**src/rtl/mips_fetch_pkg.sv**
```systemverilog
// Shared types and constants for the MIPS instruction fetch unit.
package mips_fetch_pkg;

  localparam int XLEN = 32;
  localparam logic [XLEN-1:0] RESET_PC_DEFAULT = 32'h0000_0000;
  localparam logic [XLEN-1:0] PC_INC = 32'd4;

  typedef enum logic [1:0] {
    IDLE = 2'd0,
    REQ  = 2'd1,
    WAIT = 2'd2,
    DROP = 2'd3
  } fetch_state_e;

  typedef struct packed {
    logic [XLEN-1:0] pc;
    logic [XLEN-1:0] inst;
  } fetch_entry_t;

  function automatic logic [XLEN-1:0] align_word(input logic [XLEN-1:0] addr);
    return addr & ~(XLEN'(3));
  endfunction

endpackage

```
**src/rtl/mips_fetch_unit_if.sv**
```systemverilog
// Instruction-memory request/response bus: req/gnt handshake plus rvalid data return.
interface mips_fetch_unit_if;

  logic                           imem_req;
  logic [mips_fetch_pkg::XLEN-1:0] imem_addr;
  logic                           imem_gnt;
  logic                           imem_rvalid;
  logic [mips_fetch_pkg::XLEN-1:0] imem_rdata;

  modport master (
    output imem_req,
    output imem_addr,
    input  imem_gnt,
    input  imem_rvalid,
    input  imem_rdata
  );

  modport slave (
    input  imem_req,
    input  imem_addr,
    output imem_gnt,
    output imem_rvalid,
    output imem_rdata
  );

endinterface

```
**src/rtl/fetch_fifo.sv**
```systemverilog
// Prefetch FIFO of {pc, inst} entries with flush; push and pop may coincide even when full.
module fetch_fifo
  import mips_fetch_pkg::*;
#(
  parameter int DEPTH = 4
) (
  input  logic                   clk,
  input  logic                   rst_n,
  input  logic                   flush_i,
  input  logic                   push_i,
  input  fetch_entry_t           push_data_i,
  input  logic                   pop_i,
  output fetch_entry_t           head_o,
  output logic                   full_o,
  output logic                   empty_o,
  output logic [$clog2(DEPTH):0] count_o
);

  localparam int AW = $clog2(DEPTH);

  fetch_entry_t    mem_q [DEPTH];
  logic [AW-1:0]   wr_ptr_q;
  logic [AW-1:0]   rd_ptr_q;
  logic [AW:0]     count_q;
  logic            do_push;
  logic            do_pop;

  assign full_o  = (count_q == (AW+1)'(DEPTH));
  assign empty_o = (count_q == '0);
  assign count_o = count_q;

  assign do_pop  = pop_i && !empty_o;
  assign do_push = push_i && (!full_o || do_pop);

  // NOTE: sequential state uses <= so every flop samples pre-edge values.
  always_ff @(posedge clk or negedge rst_n) begin
    if (!rst_n) begin
      wr_ptr_q <= '0;
      rd_ptr_q <= '0;
      count_q  <= '0;
    end else if (flush_i) begin
      wr_ptr_q <= '0;
      rd_ptr_q <= '0;
      count_q  <= '0;
    end else begin
      if (do_push) wr_ptr_q <= wr_ptr_q + AW'(1);
      if (do_pop)  rd_ptr_q <= rd_ptr_q + AW'(1);
      case ({do_push, do_pop})
        2'b10:   count_q <= count_q + (AW+1)'(1);
        2'b01:   count_q <= count_q - (AW+1)'(1);
        default: count_q <= count_q;
      endcase
    end
  end

  // NOTE: storage is deliberately not reset; empty_o gates the head so stale words never reach decode.
  always_ff @(posedge clk) begin
    if (do_push && !flush_i) mem_q[wr_ptr_q] <= push_data_i;
  end

  assign head_o = empty_o ? '0 : mem_q[rd_ptr_q];

endmodule

```
**src/rtl/mips_fetch_unit.sv**
```systemverilog
// MIPS fetch stage: one outstanding imem request, prefetch FIFO, redirect flush.
// Optional performance counters are built when MIPS_FETCH_PERF_EN is defined.
module mips_fetch_unit
  import mips_fetch_pkg::*;
#(
  parameter int              DEPTH    = 4,
  parameter logic [XLEN-1:0] RESET_PC = RESET_PC_DEFAULT
) (
  input  logic                 clk,
  input  logic                 rst_n,
  mips_fetch_unit_if.master    imem,
  input  logic                 redirect_valid_i,
  input  logic [XLEN-1:0]      redirect_pc_i,
  output logic                 inst_valid_o,
  input  logic                 inst_ready_i,
  output logic [XLEN-1:0]      inst_data_o,
  output logic [XLEN-1:0]      inst_pc_o,
  output logic [XLEN-1:0]      pc_out_o
`ifdef MIPS_FETCH_PERF_EN
  ,
  output logic [31:0]          perf_fetched_o,
  output logic [31:0]          perf_stall_o
`endif
);

  localparam int CW = $clog2(DEPTH) + 1;

  fetch_state_e     state_q;
  logic [XLEN-1:0]  pc_q;
  logic [XLEN-1:0]  req_pc_q;

  fetch_entry_t     head;
  fetch_entry_t     push_data;
  logic             fifo_full;
  logic             fifo_empty;
  logic [CW-1:0]    fifo_count;
  logic [CW-1:0]    count_after_push;
  logic             push;
  logic             pop_eff;
  logic             room_after_push;

  // Redirect outranks both push and pop in the same cycle.
  assign pop_eff = inst_valid_o && inst_ready_i && !redirect_valid_i;
  assign push    = (state_q == WAIT) && imem.imem_rvalid && !redirect_valid_i;

  assign push_data.pc   = req_pc_q;
  assign push_data.inst = imem.imem_rdata;

  assign count_after_push = fifo_count + CW'(1) - CW'(pop_eff);
  assign room_after_push  = (count_after_push < CW'(DEPTH));

  fetch_fifo #(.DEPTH(DEPTH)) u_fifo (
    .clk         (clk),
    .rst_n       (rst_n),
    .flush_i     (redirect_valid_i),
    .push_i      (push),
    .push_data_i (push_data),
    .pop_i       (pop_eff),
    .head_o      (head),
    .full_o      (fifo_full),
    .empty_o     (fifo_empty),
    .count_o     (fifo_count)
  );

  always_ff @(posedge clk or negedge rst_n) begin
    if (!rst_n) begin
      state_q  <= IDLE;
      pc_q     <= RESET_PC;
      req_pc_q <= RESET_PC;
    end else if (redirect_valid_i) begin
      pc_q <= align_word(redirect_pc_i);
      // A response still owed by memory must be swallowed before refetching.
      if ((state_q == REQ && imem.imem_gnt) ||
          ((state_q == WAIT || state_q == DROP) && !imem.imem_rvalid))
        state_q <= DROP;
      else
        state_q <= IDLE;
    end else begin
      case (state_q)
        IDLE: if (!fifo_full) state_q <= REQ;
        REQ: begin
          if (imem.imem_gnt) begin
            req_pc_q <= pc_q;
            pc_q     <= pc_q + PC_INC;
            state_q  <= WAIT;
          end
        end
        WAIT: if (imem.imem_rvalid) state_q <= room_after_push ? REQ : IDLE;
        DROP: if (imem.imem_rvalid) state_q <= IDLE;
        default: state_q <= IDLE;
      endcase
    end
  end

  assign imem.imem_req  = (state_q == REQ);
  assign imem.imem_addr = pc_q;
  assign pc_out_o       = pc_q;

  assign inst_valid_o = !fifo_empty;
  assign inst_data_o  = head.inst;
  assign inst_pc_o    = head.pc;

`ifdef MIPS_FETCH_PERF_EN
  logic [31:0] perf_fetched_q;
  logic [31:0] perf_stall_q;

  always_ff @(posedge clk or negedge rst_n) begin
    if (!rst_n) begin
      perf_fetched_q <= '0;
      perf_stall_q   <= '0;
    end else begin
      if (pop_eff)                       perf_fetched_q <= perf_fetched_q + 32'd1;
      if (inst_ready_i && !inst_valid_o) perf_stall_q   <= perf_stall_q + 32'd1;
    end
  end

  assign perf_fetched_o = perf_fetched_q;
  assign perf_stall_o   = perf_stall_q;
`endif

endmodule
```
**src/flat_wrapper.sv**
```systemverilog
// flat-port wrapper written by rule: the top's interface ports become plain ports
module mips_fetch_unit_flat import mips_fetch_pkg::*;
#(
  parameter int              DEPTH    = 4,
  parameter logic [XLEN-1:0] RESET_PC = RESET_PC_DEFAULT
)
  (clk, rst_n, redirect_valid_i, redirect_pc_i, inst_valid_o, inst_ready_i, inst_data_o, inst_pc_o, pc_out_o, imem_imem_req, imem_imem_addr, imem_imem_gnt, imem_imem_rvalid, imem_imem_rdata);
  mips_fetch_unit_if imem_i ();
  input  logic clk;
  input  logic rst_n;
  input  logic redirect_valid_i;
  input  logic [XLEN-1:0] redirect_pc_i;
  output logic inst_valid_o;
  input  logic inst_ready_i;
  output logic [XLEN-1:0] inst_data_o;
  output logic [XLEN-1:0] inst_pc_o;
  output logic [XLEN-1:0] pc_out_o;
  output wire logic [$bits(imem_i.imem_req)-1:0] imem_imem_req;
  output wire logic [$bits(imem_i.imem_addr)-1:0] imem_imem_addr;
  input wire logic [$bits(imem_i.imem_gnt)-1:0] imem_imem_gnt;
  input wire logic [$bits(imem_i.imem_rvalid)-1:0] imem_imem_rvalid;
  input wire logic [$bits(imem_i.imem_rdata)-1:0] imem_imem_rdata;
  assign imem_imem_req = imem_i.imem_req;
  assign imem_imem_addr = imem_i.imem_addr;
  assign imem_i.imem_gnt = imem_imem_gnt;
  assign imem_i.imem_rvalid = imem_imem_rvalid;
  assign imem_i.imem_rdata = imem_imem_rdata;
  mips_fetch_unit #(.DEPTH(DEPTH), .RESET_PC(RESET_PC)) u_core (.clk(clk), .rst_n(rst_n), .imem(imem_i), .redirect_valid_i(redirect_valid_i), .redirect_pc_i(redirect_pc_i), .inst_valid_o(inst_valid_o), .inst_ready_i(inst_ready_i), .inst_data_o(inst_data_o), .inst_pc_o(inst_pc_o), .pc_out_o(pc_out_o));
endmodule
```
**config.mk**
```make
export PLATFORM = ihp-sg13g2
export DESIGN_NAME = mips_fetch_unit_flat
export DESIGN_NICKNAME = d
export VERILOG_FILES = /design/src/rtl/mips_fetch_pkg.sv /design/src/rtl/mips_fetch_unit_if.sv /design/src/rtl/fetch_fifo.sv /design/src/rtl/mips_fetch_unit.sv /design/src/flat_wrapper.sv
export SDC_FILE = /design/constraint.sdc
export NUM_CORES = 1
export LEC_CHECK = 0
export ABC_AREA = 0
export CORE_MARGIN = 17
export CORE_UTILIZATION = 40
export DETAILED_ROUTE_END_ITERATION = 16
export DONT_BUFFER_PORTS = 1
export HOLD_SLACK_MARGIN = 0.06
export PLACE_DENSITY = 0.66
export SYNTH_ARGS = -nofsm -noshare
export SYNTH_HDL_FRONTEND = slang
export SYNTH_SLANG_ARGS = --single-unit
```
**constraint.sdc**
```tcl
create_clock -name clk -period 3.46 [get_ports clk]
set_input_delay 0.519 -clock clk [delete_from_list [all_inputs] [get_ports clk]]
set_output_delay 0.519 -clock clk [all_outputs]
set_load 0.02 [all_outputs]
```
==> impl_metrics.env <==
export IMPL_status="finished, final reports clean"
export IMPL_drcViolationCount=0
export IMPL_grt_max_degree=79
export IMPL_fmax_ghz=0.425
export IMPL_timing_final_crit_share_pct=68.0
export IMPL_io_pins=200
export IMPL_yosysWarnings=1
export IMPL_maxCapViolations=0
export IMPL_track_usage_pct=6.98
export IMPL_cts_sinks=317
export IMPL_core_sq_um=65400
export IMPL_period_minus_slack_ns=2.35
export IMPL_max_stage_delay_ns=0.26
export IMPL_synthCells=1039
export IMPL_diodes=0
export IMPL_clk_latency_ns=0.32
export IMPL_hold_path_depth=1
export IMPL_cp_end_kind="output pin"
export IMPL_cp_slowest_cell="buf_1"
export IMPL_start_util_pct=40.9
export IMPL_tightest_slew_ns=0.547
export IMPL_nets=1383
export IMPL_route_metal4_wl_um=170
export IMPL_postRouteAntennaNets=0
export IMPL_cp_depth=7
export IMPL_die_h_um=293
export IMPL_ctsResizeCount=0
export IMPL_cp_start_kind="flip-flop"
export IMPL_cp_required_ns=2.94
export IMPL_layout_drive_gt1_share_pct=4.80
export IMPL_setup_viol=0
export IMPL_yosysUniqueCellTypes=32
export IMPL_num_rows=67
export IMPL_final_max_slew_viol_count=0
export IMPL_wl_metal2_mm=24.4
export IMPL_power_density_nw_per_um2=355
export IMPL_ys_ff_latch=317
export IMPL_leakage_nw=2400
export IMPL_antenna_found_initial=0
export IMPL_finalSetupTns_ns=0
export IMPL_cts_htree_levels=3
export IMPL_wl_per_cell_um=34.6
export IMPL_io_buffers=0
export IMPL_dr_pass1_iters=6
export IMPL_cp_arrival_ns=1.84
export IMPL_fin_skew_ns=0.00755
export IMPL_slew_headroom_pct=78.2
export IMPL_grt_pass1_wl_mm=68.6
export IMPL_wl_metal3_mm=20.9
export IMPL_drt_iter0_markers=354
export IMPL_synthFlopType="dfrbpq_1"
export IMPL_vias=8010
export IMPL_grt_overflow=0
export IMPL_drv_fanout=0
export IMPL_routabilityCongestion=0.519
export IMPL_hold_viol_final=0
export IMPL_ctsHoldBuffers=0
export IMPL_rsz0062_at_grt="false"
export IMPL_worst_path_max_fanout=8
export IMPL_die_x_um=293
export IMPL_dp_hpwl_mm=33.4
export IMPL_clk_pin_slew_ns=0.03
export IMPL_clockBufferDepth=3
export IMPL_path_common_cell="buf_1"
export IMPL_die_area_sq_um=85700
export IMPL_crit_family="buffers and inverters"
export IMPL_hp_class="primary input to flip-flop"
export IMPL_grt_pass1_vias=8969
export IMPL_synth_avg_cell_area_sq_um=25.8
export IMPL_r2r_cells=7
export IMPL_critical_path_buf_inv_count=5
export IMPL_cp_cell_sequence="buf_1 -> nor3_1 -> buf_1 -> buf_2 -> buf_1 -> buf_1 -> nor2b_1"
export IMPL_drt_total_wl_mm=45.4
export IMPL_postLayoutCoreUtil_pct=46.1
export IMPL_drt_vias_per_instance=6.11
export IMPL_post_cts_setup_buffer_count=0
export IMPL_worstSetupPathType="flip-flop to output pin"
export IMPL_area_growth_pct=12.5
export IMPL_cts_tree="done"
export IMPL_nWellTaps=0
export IMPL_synthesis_area_sq_um=26800
export IMPL_cts_buffers=49
export IMPL_seq_area_frac_synth_pct=58.0
export IMPL_ir_drop_mv=5.00
export IMPL_cts_root_buf="buf_8"
[sequential cells by signal, indices dropped and copies added, names as in the netlist]
register / cells
u_core.u_fifo.rd_ptr_q: 2
u_core.u_fifo.count_o: 3
u_core.u_fifo.wr_ptr_q: 2
u_core.u_fifo.mem_q: 248
u_core.req_pc_q: 30
u_core.imem.imem_addr: 30
u_core.state_q: 2
[cells by family (layout without fill, tap and decap cells)]
family                 after synthesis  in the layout  share of synthesized area, %
multiplexers                       344            344                          27.9
flip-flops                         317            317                          58.0
AND/OR/NAND/NOR                    177            177                          6.16
buffers and inverters              121            142                          4.52
AO/OA/AOI/OAI                       45             45                          1.54
XOR/XNOR                            33             33                          1.79
other                                2            254                        0.0542
[Yosys cell counts, types with 6 or more instances]
library cell  instances  area (sq um)
nand4_1              12           131
nor2_1               10          72.6
inv_1                 9          49.0
buf_2                14           127
mux4_1               62          2360
nor3_1                6          54.4
buf_8                10           236
nand3_1              13           118
buf_4                22           319
o21ai_1              39           354
buf_1                66           479
nand2_1              46           334
xnor2_1               6          87.1
mux2_1              281          5100
nor2b_1              63           572
xor2_1               27           392
dfrbpq_1            317         15500
[through the flow]
step | total power [mW] | setup slack (ns) | hold slack [ns] | std cells | cell area, sq um
2_1_floorplan | 7.54 | 1.88 | 0.299 | 1291 | 28600
3_3_place_gp | 7.79 | 1.13 | 0.308 | 1262 | 28100
3_5_place_dp | 7.82 | 1.11 | 0.309 | 1262 | 28100
4_1_cts | 10.8 | 0.965 | 0.257 | 1312 | 30100
5_1_grt | 11.1 | 0.855 | 0.252 | 1312 | 30100
6_report | 10.7 | 1.11 | 0.276 | 1312 | 30100
[worst paths after layout]
path / from / end / slack, ns
min: redirect_valid_i / u_core.u_fifo.rd_ptr_q[1] / 0.28
max reg2reg: u_core.state_q[0] / u_core.req_pc_q[26] / 1.26
min reg2reg: u_core.u_fifo.mem_q[2][23] / u_core.u_fifo.mem_q[2][23] / 0.31
max in group asynchronous: rst_n / u_core.req_pc_q[7] / 3.10
min in group asynchronous: rst_n / u_core.imem.imem_addr[19] / 0.30
max: u_core.u_fifo.count_o[1] / inst_data_o[17] / 1.11
[cells in the final DEF (no fill, tap or decap), drive strengths merged, types with 13 or more instances in the layout]
master	synthesis	layout
dfrbpq	317	317
mux2	282	282
tiehi	1	248
buf	112	133
nor2b	63	63
mux4	62	62
nand2	46	46
o21ai	39	39
xor2	27	27
nand3	13	13
[worst register-to-register path: cells and delay by family, from the launching register on]
kind	cells	stage delay, ns
buf+inv	3	0.79
flops	1	0.25
mux	1	0.22
simple gates	3	0.82
[layout make-up]
cell class / instances / area (sq um)
Fill cell: 3574 / 35300
Sequential cell: 317 / 15500
Multi-Input combinational cell: 599 / 10000
Clock buffer: 50 / 2050
Timing Repair Buffer: 83 / 628
Tie cell: 254 / 1840
Inverter: 9 / 49.0
[per-layer routing]
metal / global-route usage (%) / share of wire, % / vias up
Metal1: - / - / 4310
Metal2: 16.6 / 54 / 3663
Metal3: 11.8 / 46 / 37
Metal4: 0 / 0.37 / 0
Metal5: 0 / 0 / -
[power by group]
| part | internal (mW) | switching [mW] |
|---|---|---|
| Clock | 1.89 | 1.03 |
| Combinational | 0.879 | 0.398 |
| Sequential | 6.06 | 0.431 |
Power figures use the tool's default switching activity.
